===== src/rtl/pipe_stage_hs.sv =====
`default_nettype none
// ============================================================================
//  Module   : pipe_stage_hs
//  Purpose  : Parametrised valid/ready pipeline register stage. It has a
//             synchronous flush and an optional two-entry skid buffer.
//  Revision : 1.0  initial release
//
//  Configuration macro:
//    PIPE_SKID_EN  defined   -> two-entry stage (main + skid register).
//                               in_ready comes from a flop, and occ is 0..2.
//    PIPE_SKID_EN  undefined -> single register.
//                               in_ready = !out_valid || out_ready, and
//                               occ is 0..1.
//
//  Parameters:
//    WIDTH    data width in bits (>= 1)
//    RST_VAL  value loaded into the data registers on reset and on flush
//
//  Ports:
//    che        in   clock, rising edge
//    rst        in   asynchronous reset, active low
//    flush      in   synchronous clear of all held beats
//    in_valid   in   upstream beat present
//    in_ready   out  stage can accept a beat this cycle
//    in_data    in   upstream payload
//    out_valid  out  beat available downstream
//    out_ready  in   downstream accepts this cycle
//    out_data   out  payload of the oldest held beat
//    occ        out  number of beats held
// ============================================================================
module pipe_stage_hs #(
  parameter int               WIDTH   = 32,
  parameter logic [WIDTH-1:0] RST_VAL = '0
) (
  input  logic             che,
  input  logic             rst,
  input  logic             flush,
  input  logic             in_valid,
  output logic             in_ready,
  input  logic [WIDTH-1:0] in_data,
  output logic             out_valid,
  input  logic             out_ready,
  output logic [WIDTH-1:0] out_data,
  output logic [1:0]       occ
);

  // The state encoding equals the occupancy, so occ is a direct copy of it.
  localparam logic [1:0] ST_EMPTY = 2'd0;
  localparam logic [1:0] ST_ONE   = 2'd1;
  localparam logic [1:0] ST_FULL  = 2'd2;

  logic [1:0]       state;
  logic [1:0]       state_nxt;
  logic             accept;
  logic             pop;
  logic             load_main_in;
  logic [WIDTH-1:0] main_q;
`ifdef PIPE_SKID_EN
  logic             load_main_skid;
  logic             load_skid;
  logic [WIDTH-1:0] skid_q;
  logic             in_ready_q;
`endif

  assign accept = in_valid && in_ready;
  assign pop    = out_valid && out_ready;

  // --------------------------------------------------------------------------
  // State register
  // --------------------------------------------------------------------------
  always_ff @(posedge che or negedge rst) begin
    if (!rst) begin
      state <= ST_EMPTY;
    end else begin
      state <= state_nxt;
    end
  end

  // --------------------------------------------------------------------------
  // Next-state and register-load decode
  // --------------------------------------------------------------------------
  always_comb begin
    state_nxt    = state;
    load_main_in = 1'b0;
`ifdef PIPE_SKID_EN
    load_main_skid = 1'b0;
    load_skid      = 1'b0;
`endif
    case (state)
      ST_EMPTY: begin
        if (accept) begin
          state_nxt    = ST_ONE;
          load_main_in = 1'b1;
        end
      end
      ST_ONE: begin
        if (accept && pop) begin
          // Pass-through: the new beat replaces the one leaving.
          load_main_in = 1'b1;
`ifdef PIPE_SKID_EN
        end else if (accept) begin
          // The downstream stalled while a beat was already in flight.
          // Park the beat in skid, so that main (and out_data) stay stable.
          state_nxt = ST_FULL;
          load_skid = 1'b1;
`endif
        end else if (pop) begin
          state_nxt = ST_EMPTY;
        end
      end
`ifdef PIPE_SKID_EN
      ST_FULL: begin
        // in_ready is low here, so only a pop can occur.
        if (pop) begin
          state_nxt      = ST_ONE;
          load_main_skid = 1'b1;
        end
      end
`else
      ST_FULL: state_nxt = ST_EMPTY;  // unreachable without skid
`endif
      default: state_nxt = ST_EMPTY;
    endcase

    // Flush wins over any accept or pop in the same cycle.
    if (flush) begin
      state_nxt = ST_EMPTY;
    end
  end

  // --------------------------------------------------------------------------
  // Output decode
  // --------------------------------------------------------------------------
  always_comb begin
    out_valid = (state != ST_EMPTY);
    out_data  = main_q;
`ifdef PIPE_SKID_EN
    in_ready  = in_ready_q;
    occ       = state;
`else
    in_ready  = !out_valid || out_ready;
    occ       = {1'b0, state[0]};
`endif
  end

  // --------------------------------------------------------------------------
  // Datapath registers
  // --------------------------------------------------------------------------
  always_ff @(posedge che or negedge rst) begin
    if (!rst) begin
      main_q <= RST_VAL;
    end else if (flush) begin
      main_q <= RST_VAL;
    end else if (load_main_in) begin
      main_q <= in_data;
`ifdef PIPE_SKID_EN
    end else if (load_main_skid) begin
      main_q <= skid_q;
`endif
    end
  end

`ifdef PIPE_SKID_EN
  always_ff @(posedge che or negedge rst) begin
    if (!rst) begin
      skid_q <= RST_VAL;
    end else if (flush) begin
      skid_q <= RST_VAL;
    end else if (load_skid) begin
      skid_q <= in_data;
    end
  end

  // Registered ready: it is a copy of "next state is not FULL". This keeps
  // out_ready from reaching in_ready through combinational logic.
  always_ff @(posedge che or negedge rst) begin
    if (!rst) begin
      in_ready_q <= 1'b1;
    end else begin
      in_ready_q <= (state_nxt != ST_FULL);
    end
  end
`endif

endmodule
`default_nettype wire


===== config.mk =====
export PLATFORM = asap7
export DESIGN_NAME = pipe_stage_hs
export DESIGN_NICKNAME = d
export VERILOG_FILES = /design/src/rtl/pipe_stage_hs.sv
export SDC_FILE = /design/constraint.sdc
export NUM_CORES = 1
export LEC_CHECK = 0
export ABC_AREA = 1
export BUFFER_PORTS_ARGS = -buffer_cell BUFx4_ASAP7_75t_R
export CAP_MARGIN = 25
export CORE_MARGIN = 2.5
export CORE_UTILIZATION = 45
export CORNER = TC
export DETAILED_ROUTE_END_ITERATION = 16
export PLACE_DENSITY = 0.81
export SYNTH_ARGS = -nofsm -noshare
export SYNTH_HDL_FRONTEND = slang
export SYNTH_SLANG_ARGS = --single-unit

===== constraint.sdc =====
# times in ps, capacitances in fF
create_clock -name che -period 350 [get_ports che]
set_input_delay 52.5 -clock che [delete_from_list [all_inputs] [get_ports che]]
set_output_delay 52.5 -clock che [all_outputs]
set_load 0.5 [all_outputs]

==> results by group, run 1 <==
CTS
  – Later-pin clock latency in the skew report: 50 ps
  – Post-CTS setup repair buffer count: 0
  – Clk slew on worst S/H paths: 29 ps
  – Number of resized instances in the post-cts repair step: 0
  – TritonCTS clock tree: built
  – Number of hold-repair buffers added at the cts stage: 0
  – Maximum buffer depth of the clock tree: 2
  – CTS buffer count: 5
  – # H-tree levels: 2
  – # clock sinks: 33
  – Clk root buf: BUFx2_ASAP7_75t_R

Drt
  – Post-route M2 wirelength: around 200 um
  – Total via count in the routed design: 1931
  – Detailed-routing iteration count for the pre-antenna-repair pass: 4
  – Vias per cell: 5.41
  – Wire length per cell after detailed routing: 1.77 um
  – Number of design-rule violations left by the first detailed-router iteration: 62
  – Final Routed Wirelength: approximately 630 um
  – Count of nets left with antenna violations after detail routing: 0
  – Drc violations: 0
  – Total length of routed M4 wires: 98 um
  – M3 Wirelength: 257 um

Final layout
  – Most common library cell in the layout ignoring fill and taps: BUFx4_ASAP7_75t_R
  – Area of all placed cells without fillers: 37.7 sq um
  – Finished Layout Cells: 357
  – Antenna diode count: 0
  – Utilization after layout: 0.637
  – Most frequent cells in the layout: BUFx4_ASAP7_75t_R, NAND2x1_ASAP7_75t_R, INVx1_ASAP7_75t_R, DFFASRHQNx1_ASAP7_75t_R, TIEHIx1_ASAP7_75t_R
  – Multi-input combinational cell area: 12.3 sq um
  – Post-layout nets: between 300 and 400
  – Final-layout fill cell count: 350
  – Proportion of layout cells with a drive suffix above 1: 0.332
  – Layout overhead on the synthesized area: 34.4%
  – Sequential Area: 12.5 sq um

Critical path
  – Depth of the worst register-to-register path: 4
  – Max Fanout on Critical Path: 32
  – Worst endpoint data arrival time: 277 ps
  – Startpoint class of the critical path: flip-flop
  – WP buf/inv: 1
  – Endpoint required time on the critical path: 381 ps
  – Startpoint of the lowest-slack register-to-register path: state[0]
  – Type of element capturing the critical path: flip-flop
  – Crit path from: state[0]
  – End of the worst register-to-register path: out_data[26]
  – Sequence of cells on the critical path: OAI21x1 > BUFx3 > NAND3x1 > NAND2x1
  – Family with the most delay on the worst path: flip-flops
  – Worst Path Class, Setup: reg2reg
  – Worst R2R Setup Slack: slightly above 100 ps
  – CP max stage cell: DFFASRHQNx1_ASAP7_75t_R
  – Maximum cell stage delay along the critical path: between 70 and 80 ps

Placed design
  – Global placer's final weighted congestion: 0.510
  – DP Wirelength: approximately 480 um
  – Minimum setup slack after placement: approximately 110 ps
  – Instance area at placement: ~37 sq um
  – Number of instances in the placed design: 350
  – Buffers added on ports: 71

GRT
  – Global-route wire length before repair: approximately 970 um
  – Overflow left after global routing: 0
  – Global Route Usage Sum: 0.0470
  – Vias in the first global route: 1892
  – Maximum number of pins on one net before global-route repair: 34

Pwr
  – Static leakage: 26.5 nW
  – Max VDD drop: 1480 uV
  – Power dissipated by switching net loads: 0.0000738 W
  – Power share of the combinational group: 0.318
  – Pwr per Cell Area: 5750 nW/um^2
  – Internal power of the cells: 0.000143 W
  – Sequential cell fraction of total power: 0.396
  – Share of power burned in the clock network: 0.285
  – Sw Share: 0.340

Logic synthesis
  – Top cell type's share of synthesized area: 0.446
  – Top cells by area in the synthesized netlist: DFFASRHQNx1_ASAP7_75t_R, NAND2x1_ASAP7_75t_R, NAND3x1_ASAP7_75t_R
  – Yosys cell types: 17
  – Post-synthesis instance total: 203
  – Total number of yosys warnings: 1
  – Seq cells post-synth: 33
  – Post-Synthesis Mean Instance Area: 0.138 sq um
  – Post-synthesis cell type with the largest combined area: DFFASRHQNx1_ASAP7_75t_R
  – Post-synthesis instance area: roughly 28 sq um
  – Sequential share of the synthesized area: 0.446

Hold path
  – Type of the tightest min-delay check: in2async

Die
  – Core region area: 59.2 sq um
  – Die area: about 170 sq um
  – Effective utilization at floorplan: 0.474
  – Standard-cell row count: 28
  – Number of top-level design ports: 73
  – Die outline height: 12.9 um
  – DIE WIDTH: 12.9 um

Timing
  – Final Hold Vio Count: 0
  – Clock skew: 4.47 ps
  – Setup repair after global routing missed its margin: no
  – Final TNS setup: 0 ps
  – Fin crit share: 0.703
  – Setup violators final: 0
  – Max-slew violation total from the final report: 0
  – Min setup slack post-route: 104 ps
  – Worst-Margin Slew: 158 ps
  – Max Freq: 4060 MHz
  – Crit path time final: ~250 ps
  – Headroom to the max-slew limit: 0.508

Outcome
  – Run status: finished clean

Job
  – Max-cap violations: 0
-- synthesized netlist by cell type --
| master | count |
|---|---|
| AND2x2_ASAP7_75t_R | 16 |
| AOI21x1_ASAP7_75t_R | 17 |
| BUFx2_ASAP7_75t_R | 6 |
| BUFx3_ASAP7_75t_R | 3 |
| BUFx4_ASAP7_75t_R | 2 |
| BUFx6f_ASAP7_75t_R | 4 |
| DFFASRHQNx1_ASAP7_75t_R | 33 |
| INVx1_ASAP7_75t_R | 35 |
| INVx2_ASAP7_75t_R | 1 |
| INVx3_ASAP7_75t_R | 1 |
| NAND2x1_ASAP7_75t_R | 48 |
| NAND3x1_ASAP7_75t_R | 16 |
| NOR2x1_ASAP7_75t_R | 1 |
| OA21x2_ASAP7_75t_R | 1 |
| OAI21x1_ASAP7_75t_R | 17 |
| TIEHIx1_ASAP7_75t_R | 1 |
| TIELOx1_ASAP7_75t_R | 1 |
-- per-stage QoR --
step / hold slack, ps / total power [W]
detailed placement: 71.3 / 0.000158
global placement: 70.9 / 0.000158
finish: 9.40 / 0.000217
floorplan: 31.3 / 0.000130
global route: 8.04 / 0.000226
CTS: 9.69 / 0.000219
-- how the worst max path moves through the flow --
stage                               to  slack (ps)  cells after the start
after floorplan           out_data[10]         143                      4
after global placement    out_data[27]         119                      5
after detailed placement  out_data[26]         113                      5
after CTS                     in_ready         108                      3
after global routing      out_data[28]          97                      4
final                     out_data[26]         104                      4
-- worst register-to-register path, stage by stage, from the launching register on --
cell and delay [ps]:
DFFASRHQNx1_ASAP7_75t_R 79, OAI21x1_ASAP7_75t_R 21, BUFx3_ASAP7_75t_R 65, NAND3x1_ASAP7_75t_R 44, NAND2x1_ASAP7_75t_R 20
-- sequential cells by signal (all words and copies together) (netlist names) --
register  cells
out_data     32
state         1
-- layout make-up --
| class | instances | area share |
|---|---|---|
| flip-flops and latches | 33 | 0.332 |
| multi-input cells | 116 | 0.327 |
| repair buffers | 74 | 0.199 |
| inverters | 37 | 0.0440 |
| well taps | 56 | 0.0433 |
| tie cells | 34 | 0.0394 |
| clock buffers | 7 | 0.0162 |
-- power groups by stage --
| stage | clock [W] | sequential (W) | combinational (W) |
|---|---|---|---|
| finish | 0.0000619 | 0.0000860 | 0.0000690 |
| global route | 0.0000668 | 0.0000862 | 0.0000733 |
| CTS | 0.0000631 | 0.0000860 | 0.0000702 |
| detailed placement | 0 | 0.0000884 | 0.0000700 |
| global placement | 0 | 0.0000883 | 0.0000695 |
| floorplan | 0 | 0.0000882 | 0.0000419 |
-- metal layers --
layer | vias up | GRT usage
M2 | 1000 | 0.0868
M6 | 0 | 0
M5 | 2 | 0.0351
M7 | - | 0
M3 | 119 | 0.0775
M4 | 44 | 0.0362
M1 | 766 | -
-- kinds of logic after synthesis --
logic type             after synthesis  synth area share
flip-flops                          33             0.446
AND/OR/NAND/NOR                     81             0.294
other                                2           0.00312
buffers and inverters               52             0.112
AO/OA/AOI/OAI                       35             0.145
No activity file was read; power rests on OpenSTA's default activity.
==> inputs of run 2 (changes only) <==
--- a/config.mk
+++ b/config.mk
@@ -5,14 +5,14 @@
 export SDC_FILE = /design/constraint.sdc
 export NUM_CORES = 1
 export LEC_CHECK = 0
-export ABC_AREA = 1
+export ABC_AREA = 0
 export BUFFER_PORTS_ARGS = -buffer_cell BUFx4_ASAP7_75t_R
 export CAP_MARGIN = 25
 export CORE_MARGIN = 2.5
 export CORE_UTILIZATION = 45
 export CORNER = TC
 export DETAILED_ROUTE_END_ITERATION = 16
-export PLACE_DENSITY = 0.81
+export PLACE_DENSITY = 0.85
 export SYNTH_ARGS = -nofsm -noshare
 export SYNTH_HDL_FRONTEND = slang
 export SYNTH_SLANG_ARGS = --single-unit
==> constraint.sdc (replaced) <==
# times in ps, capacitances in fF
create_clock -name che -period 210 [get_ports che]
set_input_delay 31.5 -clock che [delete_from_list [all_inputs] [get_ports che]]
set_output_delay 31.5 -clock che [all_outputs]
set_load 0.5 [all_outputs]
==> run 2 against run 1 <==
Net effect:
- register-to-register slack worse by 99 ps
- sequential power is 60% higher
- clock skew is 0.43 ps higher
- final cell count is 4.8% lower
- synthesized cell count is 10% lower
- non-clock buffer count is 4 higher
- largest cell class unchanged
==> results by group, run 2 <==
CTS
  – Later-pin clock latency in the skew report: around 51 ps
  – # H-tree levels: 2
  – TritonCTS clock tree: built
  – Clk slew on worst S/H paths: 31 ps
  – # clock sinks: 33
  – CTS buffer count: 5
  – Clk root buf: BUFx2_ASAP7_75t_R
  – Maximum buffer depth of the clock tree: 2

GRT
  – Vias in the first global route: between 1500 and 2000
  – Global-route wire length before repair: 914 um
  – Global Route Usage Sum: 0.0454
  – Overflow left after global routing: 0
  – Maximum number of pins on one net before global-route repair: 34

Critical path
  – Depth of the worst register-to-register path: 4
  – Startpoint class of the critical path: flip-flop
  – Startpoint of the lowest-slack register-to-register path: state[0]
  – Max Fanout on Critical Path: 18
  – Worst endpoint data arrival time: approximately 240 ps
  – Endpoint required time on the critical path: 240 ps
  – End of the worst register-to-register path: out_data[3]
  – Worst Path Class, Setup: reg2reg
  – Worst R2R Setup Slack: 5 ps
  – Type of element capturing the critical path: flip-flop

Logic synthesis
  – Post-synthesis instance area: between 20 and 30 sq um
  – Top FF cell, synth: DFFASRHQNx1_ASAP7_75t_R
  – Post-synthesis cell type with the largest combined area: DFFASRHQNx1_ASAP7_75t_R
  – Sequential share of the synthesized area: 0.486
  – List of most frequent post-synthesis cells: INVx1_ASAP7_75t_R, AOI21x1_ASAP7_75t_R, DFFASRHQNx1_ASAP7_75t_R
  – Seq cells post-synth: 33
  – Proportion of synthesized flip-flops having asynchronous set or reset: 1.00
  – Top cells by area in the synthesized netlist: DFFASRHQNx1_ASAP7_75t_R, AOI21x1_ASAP7_75t_R, NAND2x1_ASAP7_75t_R
  – Yosys cell types: 12
  – Top cell type's share of synthesized area: 0.486
  – Post-Synthesis Mean Instance Area: 0.141 sq um
  – Total number of yosys warnings: 1
  – Post-synthesis instance total: 182
  – Most instantiated library cell after synthesis: INVx1_ASAP7_75t_R

Timing
  – Fin crit share: 0.978
  – Max Freq: 4870 MHz
  – Final Hold Vio Count: 0
  – Headroom to the max-slew limit: 0.570
  – Crit path time final: between 200 and 250 ps
  – Setup repair after global routing missed its margin: yes
  – Worst-Margin Slew: 138 ps
  – Worst hold-check slack: 2.85 ps
  – Setup violators final: 0
  – Clock skew: 4.90 ps
  – Min setup slack post-route: 4.56 ps
  – Max-slew violation total from the final report: 0

Die
  – Die area: 158 sq um
  – Standard-cell row count: 27
  – Number of top-level design ports: 73
  – Effective utilization at floorplan: 0.471
  – Die outline height: about 13 um
  – Core region area: 54.7 sq um
  – DIE WIDTH: 12.6 um

Drt
  – Total via count in the routed design: 1758
  – Count of nets left with antenna violations after detail routing: 0
  – Number of design-rule violations left by the first detailed-router iteration: 37
  – Drc violations: 0
  – Detailed-routing iteration count for the pre-antenna-repair pass: 4
  – Vias per cell: between 5 and 6
  – Final Routed Wirelength: approximately 570 um
  – Wire length per cell after detailed routing: about 1.7 um

Final layout
  – Antenna diode count: 0
  – Utilization after layout: 0.648
  – Proportion of layout cells with a drive suffix above 1: 0.420
  – Most frequent cells in the layout: BUFx4_ASAP7_75t_R, INVx1_ASAP7_75t_R, AOI21x1_ASAP7_75t_R, DFFASRHQNx1_ASAP7_75t_R, TIEHIx1_ASAP7_75t_R
  – Most common library cell in the layout ignoring fill and taps: BUFx4_ASAP7_75t_R
  – Number of flip-flops under the largest register name: 32
  – Layout overhead on the synthesized area: 37.7%
  – Final-layout fill cell count: between 300 and 400
  – Post-layout nets: approximately 320

Placed design
  – Buffers added on ports: between 70 and 80
  – Global placer's final weighted congestion: 0.520
  – Minimum setup slack after placement: 9.30 ps
  – DP Wirelength: 462 um

Job
  – Max-cap violations: 0

Pwr
  – Static leakage: 27.5 nW
  – Pwr per Cell Area: 9370 nW/um^2
  – Max VDD drop: between 2000 and 2500 uV
  – Final total power: approximately 0.00033 W

Hold path
  – Type of the tightest min-delay check: in2async

Outcome
  – Run status: finished clean
==> run 2: cell types whose count changed in the layout (fill, tap and decap cells not counted), moves of 2 or more <==
cell                 before  now
NAND2x1_ASAP7_75t_R      48   32
BUFx3_ASAP7_75t_R         3    1
BUFx2_ASAP7_75t_R         6   10
NAND3x1_ASAP7_75t_R      16    0
OR2x2_ASAP7_75t_R         0   32
OAI21x1_ASAP7_75t_R      17    0
AND2x2_ASAP7_75t_R       16    0
AOI21x1_ASAP7_75t_R      17   33
BUFx6f_ASAP7_75t_R        0    4
==> run 2: what timing repair did <==
action                                  4_1_cts  5_1_grt
pin swaps                                     1        6
resized for setup                             2        2
endpoints found under the setup margin        1       16
hold endpoints to repair                     33        1
setup buffers                                 0        1
hold buffers                                  1        1
==> run 2: metrics by stage <==
step,TNS [ps],cell area (sq um),cells
2_1_floorplan,0,27.1,214
3_3_place_gp,0,34.5,329
5_1_grt,-30.6,35.4,340
4_1_cts,0,35.2,338
6_report,0,35.4,340
3_5_place_dp,0,34.5,329
==> run 2: power by group <==
part	switching (W)	internal (W)
Combinational	0.0000444	0.0000529
Clock	0.0000589	0.0000381
Sequential	0.00000591	0.000132
Total	0.000109	0.000223
==> run 2: worst max-delay path by stage <==
stage | start | end | slack, ps | cells after the start
after floorplan | state[0] | out_data[10] | 16 | 5
after global placement | state[0] | out_data[14] | 12 | 4
after detailed placement | state[0] | out_data[14] | 9 | 4
after CTS | state[0] | out_data[17] | 0.8 | 4
after global routing | state[0] | out_data[1] | -4 | 4
final | state[0] | out_data[3] | 5 | 4
==> run 2: worst max-delay path: stages, from the launching register on <==
cell                     delay (ps)
DFFASRHQNx1_ASAP7_75t_R          72
OA21x2_ASAP7_75t_R               39
BUFx6f_ASAP7_75t_R               29
OR2x2_ASAP7_75t_R                29
AOI21x1_ASAP7_75t_R              12
==> run 2: cell type report <==
| class | count | area [sq um] | area share |
|---|---|---|---|
| inverters | 34 | 1.49 | 0.0420 |
| clock buffers | 8 | 0.583 | 0.0165 |
| tie cells | 34 | 1.49 | 0.0420 |
| multi-input cells | 99 | 9.72 | 0.274 |
| flip-flops and latches | 33 | 12.5 | 0.353 |
| well taps | 54 | 1.57 | 0.0444 |
| repair buffers | 78 | 8.08 | 0.228 |
==> run 2: per-layer routing <==
metal	wire, um	part of all wire	track usage
M7	0	0	0
M2	175	0.31	0.0773
M3	226	0.40	0.0741
M6	0	0	0
M5	69	0.12	0.0341
M4	99	0.17	0.0430
==> run 2: cells by family after synthesis <==
kind of cell | after synthesis | synth area share
compound gates | 34 | 0.153
simple gates | 65 | 0.222
other cells | 2 | 0.00340
flops | 33 | 0.486
buf+inv | 48 | 0.135
==> inputs of run 3 (changes only) <==
--- a/config.mk
+++ b/config.mk
@@ -11,6 +11,7 @@
 export CORE_MARGIN = 2.5
 export CORE_UTILIZATION = 45
 export CORNER = TC
+export CTS_BUF_LIST = BUFx4_ASAP7_75t_R BUFx8_ASAP7_75t_R
 export DETAILED_ROUTE_END_ITERATION = 16
 export PLACE_DENSITY = 0.85
 export SYNTH_ARGS = -nofsm -noshare
==> run 3 against run 2 <==
Net effect:
- non-clock buffer count decreased by 1
- critical path depth is 2 lower
- worst hold slack better by 0.55 ps
- register-to-register slack better by 2 ps
- critical endpoint is now in_ready
==> results by group, run 3 (synthesized netlist as in run 2, its figures left out) <==
Final layout
  – Proportion of layout cells with a drive suffix above 1: 0.418
  – Most frequent cells in the layout: BUFx4_ASAP7_75t_R, INVx1_ASAP7_75t_R, AOI21x1_ASAP7_75t_R, DFFASRHQNx1_ASAP7_75t_R, TIEHIx1_ASAP7_75t_R
  – Multi-input combinational cell area: 9.72 sq um
  – Layout overhead on the synthesized area: 38.3%
  – Final-layout fill cell count: 320
  – Area of all placed cells without fillers: roughly 36 sq um
  – Antenna diode count: 0
  – Most common library cell in the layout ignoring fill and taps: BUFx4_ASAP7_75t_R
  – Post-layout nets: 321
  – Number of flip-flops under the largest register name: 32
  – Sequential Area: 12.5 sq um

Critical path
  – Sequence of cells on the critical path: OR2x6 > BUFx6f
  – CP max stage cell: DFFASRHQNx1_ASAP7_75t_R
  – Startpoint class of the critical path: flip-flop
  – Worst endpoint data arrival time: 174 ps
  – End of the worst register-to-register path: out_data[3]
  – Type of element capturing the critical path: output port
  – Worst R2R Setup Slack: 7 ps
  – Endpoint required time on the critical path: 179 ps
  – Worst Path Class, Setup: reg2out
  – Depth of the worst register-to-register path: 4
  – Maximum cell stage delay along the critical path: 69 ps
  – Startpoint of the lowest-slack register-to-register path: state[0]
  – Family with the most delay on the worst path: flip-flops
  – WP buf/inv: 1
  – Max Fanout on Critical Path: 3

Timing
  – Setup violators final: 0
  – Worst-Margin Slew: 142 ps
  – Final Hold Vio Count: 0
  – Clock skew: between 3 and 4 ps
  – Max Freq: 4880 MHz
  – Fin crit share: 0.976
  – Setup repair after global routing missed its margin: yes
  – Max-slew violation total from the final report: 0
  – Crit path time final: 205 ps
  – Headroom to the max-slew limit: 0.555
  – Final TNS setup: 0 ps
  – Min setup slack post-route: just under 5 ps

GRT
  – Vias in the first global route: 1800
  – Maximum number of pins on one net before global-route repair: 34
  – Overflow left after global routing: 0
  – Global Route Usage Sum: 0.0455
  – Global-route wire length before repair: about 900 um

Drt
  – Wire length per cell after detailed routing: roughly 1.7 um
  – Final Routed Wirelength: 571 um
  – Total via count in the routed design: 1747
  – Number of design-rule violations left by the first detailed-router iteration: 73
  – Detailed-routing iteration count for the pre-antenna-repair pass: 3
  – Drc violations: 0
  – Count of nets left with antenna violations after detail routing: 0
  – Vias per cell: around 5.2

Die
  – Number of top-level design ports: between 70 and 80
  – Die area: 158 sq um
  – Effective utilization at floorplan: 0.471
  – Core region area: about 55 sq um
  – Standard-cell row count: 27
  – DIE WIDTH: 12.6 um
  – Die outline height: 12.6 um

CTS
  – Later-pin clock latency in the skew report: 54 ps
  – Maximum buffer depth of the clock tree: 2
  – # clock sinks: 33
  – # H-tree levels: 2
  – Clk slew on worst S/H paths: 20 ps
  – TritonCTS clock tree: built
  – CTS buffer count: 5
  – Clk root buf: BUFx4_ASAP7_75t_R

Placed design
  – Instance area at placement: 34.5 sq um
  – Minimum setup slack after placement: 9.30 ps
  – DP Wirelength: 462 um
  – Global placer's final weighted congestion: about 0.52
  – Buffers added on ports: 71

Pwr
  – Final total power: 0.000362 W
  – Static leakage: 27.8 nW
  – Max VDD drop: 2980 uV
  – Pwr per Cell Area: between 10000 and 15000 nW/um^2

Job
  – Max-cap violations: 0

Hold path
  – Type of the tightest min-delay check: in2async

Outcome
  – Run status: finished clean
==> run 3: changes by cell type in the layout (fill, tap and decap cells not counted) <==
cell               previous run  this run
BUFx2_ASAP7_75t_R            10         1
BUFx4_ASAP7_75t_R            70        78
==> run 3: area by class of cell <==
| class | instances | share of cell area |
|---|---|---|
| flip-flops and latches | 33 | 0.351 |
| multi-input cells | 99 | 0.273 |
| repair buffers | 77 | 0.225 |
| well taps | 54 | 0.0442 |
| inverters | 34 | 0.0418 |
| tie cells | 34 | 0.0418 |
| clock buffers | 8 | 0.0229 |
==> run 3: worst max path at each step <==
stage              from            to  slack [ps]  depth (start not counted)
2_1_floorplan  state[0]  out_data[10]          16                          5
3_3_place_gp   state[0]  out_data[14]          12                          4
3_5_place_dp   state[0]  out_data[14]           9                          4
4_1_cts        state[0]  out_data[17]           3                          4
5_1_grt        state[0]      in_ready          -1                          2
6_report       state[0]      in_ready           5                          2
==> run 3: routing by layer <==
metal  up-vias  GRT usage  wire length, um
M7           -          0                0
M6           0          0                0
M5           0     0.0333               68
M1         699          -                -
M3         112     0.0747              229
M2         891     0.0777              174
M4          45     0.0430               98
==> run 3: through the flow <==
stage	hold WS [ps]	util	instances
6_report	3.40	0.651	339
5_1_grt	1.33	0.651	339
4_1_cts	3.31	0.648	338
3_5_place_dp	51.2	0.630	329
3_3_place_gp	50.6	0.630	329
2_1_floorplan	10.3	-	214
==> run 3: repair_timing <==
item / in CTS / in global routing
setup endpoints to repair: 1 / 6
hold buffers: 1 / 0
gates resized for setup: 2 / 2
pin swaps: 1 / 1
setup buffers: 0 / 1
endpoints found under the hold margin: 33 / 0
==> run 3: report_power, final <==
part / switching [W] / internal [W]
Sequential: 0.00000589 / 0.000132
Combinational: 0.0000444 / 0.0000528
Clock: 0.0000587 / 0.0000680
Total: 0.000109 / 0.000253
